File: config.mk
export PLATFORM = ihp-sg13g2
export DESIGN_NAME = approx_adder_pipe
export DESIGN_NICKNAME = d
export VERILOG_FILES = /design/src/rtl/approx_pkg.sv /design/src/rtl/approx_adder_core.sv /design/src/rtl/approx_adder_pipe.sv
export SDC_FILE = /design/constraint.sdc
export NUM_CORES = 1
export LEC_CHECK = 0
export BUFFER_PORTS_ARGS = -buffer_cell sg13g2_buf_2
export CAP_MARGIN = 30
export CORE_MARGIN = 24
export CORE_UTILIZATION = 40
export DETAILED_ROUTE_END_ITERATION = 7
export GPL_ROUTABILITY_DRIVEN = 0
export PLACE_DENSITY_LB_ADDON = 0.05
export SLEW_MARGIN = 20
export SYNTH_ARGS = -nofsm -noshare
export SYNTH_HDL_FRONTEND = slang
export SYNTH_SLANG_ARGS = --single-unit
File: constraint.sdc
create_clock -name clk -period 1.8 [get_ports clk]
set_input_delay 0.36 -clock clk [delete_from_list [all_inputs] [get_ports clk]]
set_output_delay 0.36 -clock clk [all_outputs]
set_load 0.01 [all_outputs]
File: src/rtl/approx_pkg.sv
// Shared types and helpers for the approximate-adder family.
package approx_pkg;

  // Counter container is wide enough for any supported CNT_W (<= 32).
  localparam int STATS_MAX_W = 32;

  function automatic int mode_w(input int width);
    return $clog2(width + 1);
  endfunction

  function automatic int clamp_k(input int mode_k, input int approx_max);
    return (mode_k > approx_max) ? approx_max : mode_k;
  endfunction

  typedef struct packed {
    logic [STATS_MAX_W-1:0] op_cnt;
    logic [STATS_MAX_W-1:0] err_cnt;
  } stats_t;

endpackage

File: src/rtl/approx_adder_core.sv
// Combinational lower-part-OR approximate adder with exact-sum mismatch detection.
module approx_adder_core #(
  parameter int WIDTH  = 8,
  parameter int MODE_W = 4
) (
  input  logic [WIDTH-1:0]  a,
  input  logic [WIDTH-1:0]  b,
  input  logic              cin,
  input  logic [MODE_W-1:0] k,
  output logic [WIDTH:0]    sum,
  output logic              mismatch
);

  logic [WIDTH-1:0] lo_mask;
  logic             carry_k;
  logic [WIDTH:0]   hi_sum;
  logic [WIDTH:0]   exact;

  always_comb begin
    lo_mask = '0;
    carry_k = cin;
    for (int i = 0; i < WIDTH; i++) begin
      if (MODE_W'(i) < k) lo_mask[i] = 1'b1;
      if (MODE_W'(i + 1) == k) carry_k = a[i] & b[i];
    end
    // Masked low bits are zero in both operands, so the injected carry lands
    // at bit k and never disturbs the OR-approximated lower part.
    hi_sum   = {1'b0, a & ~lo_mask} + {1'b0, b & ~lo_mask} + ((WIDTH+1)'(carry_k) << k);
    sum      = hi_sum | {1'b0, (a | b) & lo_mask};
    exact    = {1'b0, a} + {1'b0, b} + (WIDTH+1)'(cin);
    mismatch = (sum != exact);
  end

endmodule

File: src/rtl/approx_adder_pipe.sv
// Two-stage valid/ready approximate adder with per-beat K and running error statistics.
module approx_adder_pipe
  import approx_pkg::*;
#(
  parameter int WIDTH      = 8,
  parameter int APPROX_MAX = 4,
  parameter int CNT_W      = 16,
  parameter int MODE_W     = mode_w(WIDTH)
) (
  input  logic              clk,
  input  logic              rst_n,
  input  logic              in_valid,
  output logic              in_ready,
  input  logic [WIDTH-1:0]  a,
  input  logic [WIDTH-1:0]  b,
  input  logic              cin,
  input  logic [MODE_W-1:0] mode_k,
  output logic              out_valid,
  input  logic              out_ready,
  output logic [WIDTH:0]    sum,
  output logic              mismatch,
  input  logic              clear_stats,
  output logic [CNT_W-1:0]  op_count,
  output logic [CNT_W-1:0]  err_count
);

  function automatic logic [CNT_W-1:0] sat_inc(input logic [CNT_W-1:0] v);
    return (&v) ? v : v + 1'b1;
  endfunction

  logic              vld_p1, vld_p2;
  logic [WIDTH-1:0]  a_p1, b_p1;
  logic              cin_p1;
  logic [MODE_W-1:0] k_p1;
  logic [WIDTH:0]    sum_p2;
  logic              mis_p2;
  logic [WIDTH:0]    core_sum;
  logic              core_mis;
  logic [MODE_W-1:0] k_clamped;
  logic              s2_load, s1_adv, accept, consume;
  stats_t            stats_q;

  assign s2_load   = ~vld_p2 | out_ready;
  assign s1_adv    = vld_p1 & s2_load;
  assign in_ready  = ~vld_p1 | s1_adv;
  assign accept    = in_valid & in_ready;
  assign consume   = vld_p2 & out_ready;
  assign k_clamped = MODE_W'(clamp_k(int'(mode_k), APPROX_MAX));

  // ---- input -> S1 ----
  always_ff @(posedge clk or negedge rst_n) begin
    if (!rst_n) vld_p1 <= 1'b0;
    else if (in_ready) vld_p1 <= in_valid;
  end

  always_ff @(posedge clk) begin
    if (accept) begin
      a_p1   <= a;
      b_p1   <= b;
      cin_p1 <= cin;
      k_p1   <= k_clamped;
    end
  end

  approx_adder_core #(
    .WIDTH  (WIDTH),
    .MODE_W (MODE_W)
  ) u_core (
    .a        (a_p1),
    .b        (b_p1),
    .cin      (cin_p1),
    .k        (k_p1),
    .sum      (core_sum),
    .mismatch (core_mis)
  );

  // ---- S1 -> S2 ----
  always_ff @(posedge clk or negedge rst_n) begin
    if (!rst_n) begin
      vld_p2 <= 1'b0;
      sum_p2 <= '0;
      mis_p2 <= 1'b0;
    end else if (s2_load) begin
      vld_p2 <= vld_p1;
      if (vld_p1) begin
        sum_p2 <= core_sum;
        mis_p2 <= core_mis;
      end
    end
  end

  assign out_valid = vld_p2;
  assign sum       = sum_p2;
  assign mismatch  = mis_p2;

  // ---- S2 -> statistics ----
  always_ff @(posedge clk or negedge rst_n) begin
    if (!rst_n) begin
      stats_q <= '0;
    end else if (clear_stats) begin
      stats_q <= '0;
    end else if (consume) begin
      stats_q.op_cnt <= STATS_MAX_W'(sat_inc(stats_q.op_cnt[CNT_W-1:0]));
      if (mis_p2) stats_q.err_cnt <= STATS_MAX_W'(sat_inc(stats_q.err_cnt[CNT_W-1:0]));
    end
  end

  assign op_count  = stats_q.op_cnt[CNT_W-1:0];
  assign err_count = stats_q.err_cnt[CNT_W-1:0];

  generate
    if (CNT_W < STATS_MAX_W) begin : g_hi_sink
      logic unused_hi;
      assign unused_hi = ^{stats_q.op_cnt[STATS_MAX_W-1:CNT_W], stats_q.err_cnt[STATS_MAX_W-1:CNT_W]};
    end
  endgenerate

endmodule

== Word-level counts from Yosys, hierarchy flattened ==
Index checks and enable logic that the tools add are counted.
Word-level totals
  flip-flop bits (word level): 65
  input bits: 26
  output and inout port bits: 44
  word-level logic and storage cells: 86
Cells by class
  add/sub/neg operators: 6
  $lt $le $gt $ge: 9
  equality and inequality tests: 11
  shift-type cells: 1
  mux-type cells: 21
  bitwise operators: 21
  reduce and logical (&&, ||, !) cells: 7
Operators with widths (count)
  $mux 48: 2
  $add 16x1->16 const B: 2
  $mux 16: 2
  $mux 32: 1
  $reduce_and 16->1: 2
  $and 8x8->8: 3
  $add 8x8->9: 2
  $eq 3x4->1 const A: 4
  $lt 3x4->1 const A: 4
  $mux 1: 16
  $and 1x1->1: 11
  $add 9x1->9: 1
  $add 9x9->9: 1
  $ne 9x9->1: 1
  $or 9x8->9: 1
  $shl 1x4->9: 1
  $eq 2x4->1 const A: 2
  $lt 1x4->1 const A: 2
  $lt 2x4->1 const A: 2
  $not 8->8: 1
  $or 8x8->8: 1
  $eq 1x4->1 const A: 1
  $eq 4x4->1 const A: 1
  $gt 4x3->1 const B: 1
  other kinds (6): 11

== Logic depth before layout (Yosys ltp) ==
Gate-level depths: netlist of run 1.
  depth in word-level cells: 13
  mapped depth: 13
  mapped depth without buffers: 11

== Modules after synthesis ==
A second synthesis of run 1 with hierarchy kept.
Unflattened totals
  cell total of the unflattened synthesis: 551
  area, all modules: 8269.7 um2
By module, submodules not included
  approx_adder_pipe: times used 1, cells each 273, area each 5401.5 um2, sequential area each 3184.3 um2
  approx_adder_core: times used 1, cells each 278, area each 2868.2 um2, sequential area each 0.0 um2

== Worst setup path before layout of run 1 ==
Ideal clock, no wire load.
  kind: reg2reg
  start: reg k_p1[2]
  end: reg mis_p2 (netlist: mismatch)
  library setup time: 0.130 ns
  arrival: 1.664 ns
  required time: 1.670 ns
  path slack: 0.006 ns
  cell stages (with the launch flop): 13
  path buffers: 1
  clock period less this slack: 1.794 ns
  cell sequence: dfrbpq_1 -> buf_8 -> nand2b_2 -> nor4_2 -> xnor2_1 -> a221oi_1 -> nand3b_1 -> nand4_1 -> nor3_2 -> a21o_1 -> a22oi_1 -> a221oi_1 -> a22oi_1
Between the ends
  cells in the longest elaborated chain, start to end: 13
  elaborated cells on any way between the ends: 41
  classes of those cells: add/sub (2); order compare (8); eq/ne (9); shift (1); mux (16); bitwise (5)
Ends and longest elaborated chain
  start: declaration: line approx_adder_pipe.sv:34  | logic [MODE_W-1:0] k_p1;
  start signal: assignment: line approx_adder_pipe.sv:61  | k_p1 <= k_clamped;
  parallel branches: the longest is 11 deep, another holds $add 8x8->9
  $or 9x8->9 *: line approx_adder_core.sv:29  | sum = hi_sum | {1'b0, (a | b) & lo_mask};
  $ne 9x9->1 *: line approx_adder_core.sv:31  | mismatch = (sum != exact);
  end signal: assignment: line approx_adder_pipe.sv:87  | mis_p2 <= core_mis;
  end: declaration: line approx_adder_pipe.sv:36  | logic mis_p2;
Every way passes the cells marked *.
A chain may end at the register's enable or synchronous reset.

== Worst setup path after layout of run 1 ==
  start: reg k_p1[1]
  end: reg sum_p2[5] (netlist: sum[5])
Between the ends
  cells in the longest elaborated chain, start to end: 12
  elaborated cells on any way between the ends: 36
  classes of those cells: add/sub (2); order compare (6); eq/ne (8); shift (1); mux (14); bitwise (5)
Ends and longest elaborated chain
  parallel branches: the longest is 11 deep, another holds $add 8x8->9
  $or 9x8->9 *: line approx_adder_core.sv:29
  end signal: assignment: line approx_adder_pipe.sv:86  | sum_p2 <= core_sum;
  end: declaration: line approx_adder_pipe.sv:35  | logic [WIDTH:0] sum_p2;
Marked as above.

==> impl_metrics.env, run 1 <==
export IMPL_status="finished with violations"
export IMPL_failed_checks="fanout limit, setup timing"
export IMPL_nWellTaps=0
export IMPL_crit_top_cell="o21ai_1"
export IMPL_setup_viol=2
export IMPL_portBuffers=69
export IMPL_num_rows=36
export IMPL_maxCapViolations=0
export IMPL_ant_nets=0
export IMPL_gr_total_overflow=0
export IMPL_yosysWarnings=1
export IMPL_tightestPinTransition_ps=340
export IMPL_place_ws_ps=-156
export IMPL_clock_latency_ps=300
export IMPL_synth_top_area_cell="dfrbpq_1"
export IMPL_slowest_delay_ps=240
export IMPL_clkTransAtPathRegs_ps=30
export IMPL_cts_num_sinks=65
export IMPL_drive_gt1_share_pct=18.8
export IMPL_crit_required_ps=1990
export IMPL_grt_total_usage_pct=6.77
export IMPL_crit_chain="buf_1, or2_1, nor3_1, a22oi_1, and4_1, a21oi_2, o21ai_1, nand3_1, buf_4, xnor2_1, o21ai_1, a221oi_1, a21o_1"
export IMPL_critical_path_startpoint_type="flop"
export IMPL_syn_inst=521
export IMPL_grt_max_degree=17
export IMPL_synth_most_common_cell="dfrbpq_1"
export IMPL_synth_top_area_share_pct=41.0
export IMPL_r2r_slack_ps=-60
export IMPL_antenna_found_initial=0
export IMPL_firstDrtPassIters=4
export IMPL_dpl_cell_area_um2=9260
export IMPL_cts_tree="done"
export IMPL_hold_buffers=0
export IMPL_rr_worst_depth=13
export IMPL_synth_area_um2=7760
export IMPL_post_dp_hpwl_mm=14.0
export IMPL_leakage_nw=589
export IMPL_drc=0
export IMPL_grt_pass1_wl_mm=27.7
export IMPL_grt_pass1_vias=4336
export IMPL_timing_final_ws_setup_ps=-63.7
export IMPL_hold_path_class="primary input to flop"
export IMPL_fin_util_pct=54.9
export IMPL_register_area_um2=3200
export IMPL_max_slew_margin_pct=86.5
export IMPL_clockBufferDepth=2
export IMPL_multi_input_area_um2=4190
export IMPL_synth_avg_cell_area_um2=14.9
export IMPL_core_um2=18900
export IMPL_cp_max_fo=6
export IMPL_hold_ws_ps=206
export IMPL_crit_arrival_ps=2050
export IMPL_final_cell_area_um2=10400
export IMPL_ys_flop_type="dfrbpq_1"
export IMPL_hold_violations=0
export IMPL_endpoint="sum[5]$_DFFE_PN0P_"
export IMPL_viasPerCell=5.48
export IMPL_fin_nets=779
export IMPL_antenna_cells=0
export IMPL_wl_metal3_mm=7.62
export IMPL_ys_types=35
export IMPL_fmax_mhz=537
export IMPL_wl_mm=17.4
export IMPL_powerDensity_nw_per_um2=515
export IMPL_die_x_um=187
export IMPL_htreeDepth=4
export IMPL_drv_fanout=1
export IMPL_nFillCells=1119
export IMPL_routed_via_count=4194
export IMPL_r2r_end="sum[5]$_DFFE_PN0P_"
export IMPL_fin_crit_ps=1860
export IMPL_r2r_start="k_p1[1]$_SDFFCE_PN0P_"
export IMPL_min_period_over_period_pct=104
export IMPL_floorplan_die_area_um2=35100
export IMPL_drt_metal2_wl_mm=9.16
export IMPL_crit_path_start="k_p1[1]$_SDFFCE_PN0P_"
export IMPL_numCtsBuffers=17
export IMPL_first_iter_violations=222
export IMPL_ys_ff_latch=65
export IMPL_ir_worst_vdd_uv=16500
export IMPL_synth_common_cells="dfrbpq_1, nor2_1, nand2_1"
export IMPL_seq_area_frac_synth_pct=41.0
export IMPL_drv_slew=0
export IMPL_cts_root_buffer="buf_8"
export IMPL_die_h_um=187
export IMPL_cp_slowest_cell="and4_1"
export IMPL_routedWlPerCell_um=22.7
export IMPL_skew_ps=15.9
export IMPL_synth_top_cells_by_area="dfrbpq_1, nor2_1, xnor2_1"
export IMPL_rsz0062_at_grt="yes"
export IMPL_io_pins=70
export IMPL_total_power_mw=5.36
export IMPL_wl_metal4_um=585
export IMPL_critical_path_endpoint_type="flop"
export IMPL_area_delta_synth_final_pct=34.1
export IMPL_critPathKind="flop to flop"
export IMPL_start_util_pct=41.0
-- critical path: cells and delay by family, from the launching register on --
kind | cells | cell delay (ps)
DFF | 1 | 220
xor gates and xnor gates | 1 | 80
and+or+nand+nor | 4 | 510
AOI/OAI and AO/OA | 6 | 730
buffers and inverters | 2 | 230
-- registers in the layout, summed over array words and instances, names as in the netlist --
name / cells
a_p1: 8
b_p1: 8
cin_p1: 1
out_valid: 1
sum: 9
err_count: 16
k_p1: 4
mismatch: 1
op_count: 16
vld_p1: 1
-- layer usage --
metal   global-route usage (%)  vias up  part of all wire, %
Metal4                   0.386        0                  3.4
Metal1                       -     2284                    -
Metal3                    10.6       76                   44
Metal5                       0        -                    0
Metal2                    16.8     1834                   53
-- cell families (layout without fill, tap and decap cells) --
group / Yosys count / after routing / synth area share (%)
compound gates: 94 / 94 / 12.8
simple gates: 232 / 232 / 26.3
buf+inv: 60 / 285 / 5.94
xor+xnor: 50 / 50 / 9.35
mux: 19 / 19 / 4.44
other cells: 1 / 21 / 0.0935
flops: 65 / 65 / 41.0
-- where the power goes --
part	switching [mW]	internal [mW]
sequential	0.0751	2.13
combinational	0.638	0.605
clock	0.557	1.35
-- layout make-up --
type | instances | share of cell area [%]
Inverter | 26 | 1.36
Tie cell | 21 | 1.46
Sequential cell | 65 | 30.7
Clock inverter | 15 | 0.785
Timing Repair Buffer | 227 | 18.2
Clock buffer | 17 | 7.20
Multi-Input combinational cell | 395 | 40.3
-- how the worst min path moves through the flow --
stage,start,end,slack [ps],cells past startpoint
after global routing,clear_stats,err_count[13]$_DFFE_PN0P_,200,2
final,clear_stats,err_count[13]$_DFFE_PN0P_,210,2
after global placement,sum[8]$_DFFE_PN0P_,sum[8]$_DFFE_PN0P_,270,2
after floorplan,vld_p1$_DFFE_PN0P_,out_valid$_DFFE_PN0P_,270,1
after CTS,clear_stats,err_count[13]$_DFFE_PN0P_,200,2
after detailed placement,sum[8]$_DFFE_PN0P_,sum[8]$_DFFE_PN0P_,280,2
-- cell usage in the layout (no fill, tap or decap), types with 4 or more instances in the layout --
cell type,instances
nor2_1,63
nor3_2,6
mux2_1,19
buf_16,16
a21oi_2,6
tiehi,21
a22oi_1,7
or2_1,7
a21oi_1,22
buf_2,91
nor3_1,8
nor4_1,6
buf_8,5
and2_2,4
inv_1,41
nand2_1,50
nand2b_1,12
buf_1,130
xnor2_1,26
nor2b_1,8
and2_1,14
dfrbpq_1,59
nand3b_1,7
o21ai_1,30
xor2_1,24
nand4_1,12
a21o_1,16
dfrbpq_2,6
a221oi_1,13
nand3_1,17
-- timing repair --
action | CTS | global route
pin swaps | 15 | 23
resized for setup | 21 | 19
setup endpoints to repair | 4 | 11
gates cloned | 0 | 0
setup buffers | 13 | 7
-- through the flow --
step           TNS, ps  instances
2_1_floorplan        0        541
3_3_place_gp      -194        717
3_5_place_dp      -328        717
4_1_cts              0        762
5_1_grt           -748        766
6_report          -116        766
No activity file was read; power rests on OpenSTA's default activity.
==> run 2: changes to the inputs <==
- GPL_ROUTABILITY_DRIVEN: 0 -> unset
- RECOVER_POWER: unset -> 25
==> run 2 against run 1 <==
Compared with the run above:
- the run still ends with fanout limit, setup timing unresolved
- first-iteration DRC count is 0.90% lower
- clock skew is essentially flat
- register-to-register slack about the same
- combinational power hardly changed
- global-route usage unchanged
- die area unchanged
- setup slack is essentially flat
- cell count stayed put
- final area about the same
- critical endpoint unchanged
==> impl_metrics.env, run 2 (synthesis gave the netlist of run 1 again) <==
export IMPL_crit_chain="buf_1, or2_1, nor3_1, a22oi_1, and4_1, a21oi_2, o21ai_1, nand3_1, buf_4, xnor2_1, o21ai_1, a221oi_1, a21o_1"
export IMPL_drive_gt1_share_pct=18.5
export IMPL_critPathBufInv=2
export IMPL_drc=0
export IMPL_hold_violations=0
export IMPL_routedWlPerCell_um=22.7
export IMPL_drv_slew=0
export IMPL_num_rows=36
export IMPL_critPathTopFamily="compound AO/OA/AOI/OAI gates"
export IMPL_area_delta_synth_final_pct=34.0
export IMPL_slowest_delay_ps=240
export IMPL_gr_total_overflow=0
export IMPL_critical_path_endpoint_type="flop"
export IMPL_io_pins=70
export IMPL_antenna_cells=0
export IMPL_hold_path_class="primary input to flop"
export IMPL_rsz0062_at_grt="yes"
export IMPL_firstDrtPassIters=4
export IMPL_drv_fanout=1
export IMPL_max_slew_margin_pct=86.5
export IMPL_clkTransAtPathRegs_ps=30
export IMPL_wl_mm=17.4
export IMPL_post_dp_hpwl_mm=14.0
export IMPL_cts_tree="done"
export IMPL_layout_commonest_cell="buf_1"
export IMPL_cp_slowest_cell="and4_1"
export IMPL_powerDensity_nw_per_um2=516
export IMPL_hold_ws_ps=206
export IMPL_first_iter_violations=220
export IMPL_critical_path_startpoint_type="flop"
export IMPL_fmax_mhz=537
export IMPL_final_cell_mix="buf_1, buf_2, nor2_1"
export IMPL_cp_max_fo=6
export IMPL_clockBufferDepth=2
export IMPL_portBuffers=69
export IMPL_ir_worst_vdd_uv=16500
export IMPL_htreeDepth=4
export IMPL_core_um2=18900
export IMPL_numCtsBuffers=17
export IMPL_routed_via_count=4187
export IMPL_grt_pass1_vias=4336
export IMPL_nWellTaps=0
export IMPL_die_h_um=187
export IMPL_die_x_um=187
export IMPL_gp_congestion=0.512
export IMPL_fin_nets=779
export IMPL_wl_metal4_um=585
export IMPL_status="finished with violations"
export IMPL_min_period_over_period_pct=104
export IMPL_viasPerCell=5.47
export IMPL_hold_buffers=0
export IMPL_critPathKind="flop to flop"
export IMPL_antenna_found_initial=0
export IMPL_wl_metal3_mm=7.60
export IMPL_drt_metal2_wl_mm=9.19
export IMPL_fin_crit_ps=1860
export IMPL_cts_root_buffer="buf_8"
export IMPL_failed_checks="fanout limit, setup timing"
export IMPL_ant_nets=0
export IMPL_setup_viol=2
export IMPL_timing_final_ws_setup_ps=-63.8
export IMPL_crit_arrival_ps=2050
export IMPL_tns_ps=-116
export IMPL_maxCapViolations=0
export IMPL_clock_latency_ps=300
export IMPL_start_util_pct=41.0
export IMPL_crit_required_ps=1990
export IMPL_crit_top_cell="o21ai_1"
export IMPL_cts_num_sinks=65
export IMPL_grt_pass1_wl_mm=27.7
export IMPL_place_ws_ps=-156
export IMPL_leakage_nw=589
export IMPL_tightestPinTransition_ps=340
export IMPL_skew_ps=16.0
export IMPL_grt_max_degree=17
export IMPL_r2r_slack_ps=-60
export IMPL_grt_total_usage_pct=6.77
export IMPL_floorplan_die_area_um2=35100
run 2: worst reg2reg max path: stages (launching register included):
cell and delay, ps:
dfrbpq_2 220, buf_1 120, or2_1 110, nor3_1 50
a22oi_1 120, and4_1 240, a21oi_2 120, o21ai_1 150
nand3_1 110, buf_4 110, xnor2_1 80, o21ai_1 80
a221oi_1 160, a21o_1 100
run 2: cell type report:
class	instances	area [µm²]
Clock buffer	17	749
Clock inverter	15	81.6
Multi-Input combinational cell	395	4190
Inverter	26	142
Fill cell	1121	8540
Timing Repair Buffer	227	1890
Tie cell	21	152
Sequential cell	65	3200
run 2: final timing paths:
kind	start	end	cells past startpoint
worst max-delay path	k_p1[1]$_SDFFCE_PN0P_	sum[5]$_DFFE_PN0P_	13
worst min-delay path	clear_stats	err_count[13]$_DFFE_PN0P_	2
worst max register to register	k_p1[1]$_SDFFCE_PN0P_	sum[5]$_DFFE_PN0P_	13
worst min register to register	sum[8]$_DFFE_PN0P_	sum[8]$_DFFE_PN0P_	2
max in group asynchronous	rst_n	sum[8]$_DFFE_PN0P_	3
min in group asynchronous	rst_n	err_count[5]$_DFFE_PN0P_	1
run 2: stage by stage:
step	cells	utilization, %	power [mW]	instance area, µm²
6_report	766	54.9	5.36	10400
5_1_grt	766	54.9	5.64	10400
4_1_cts	762	54.5	5.39	10300
3_5_place_dp	717	48.9	3.38	9260
3_3_place_gp	717	48.9	3.36	9260
2_1_floorplan	541	-	2.93	7910
run 2: layer usage:
metal	up-vias	part of all wire (%)	GRT usage (%)
Metal5	-	0	0
Metal4	0	3.4	0.386
Metal3	76	44	10.6
Metal2	1827	53	16.8
Metal1	2284	-	-
run 2: repair_timing:
item / in CTS / in global routing
resized for setup: 21 / 19
setup endpoints to repair: 4 / 11
setup buffers: 13 / 7
pin swaps: 15 / 23
run 2: report_power, final:
group | switching (mW) | total (mW) | internal (mW)
clock network | 0.557 | 1.91 | 1.35
registers | 0.0751 | 2.21 | 2.13
logic | 0.638 | 1.24 | 0.604
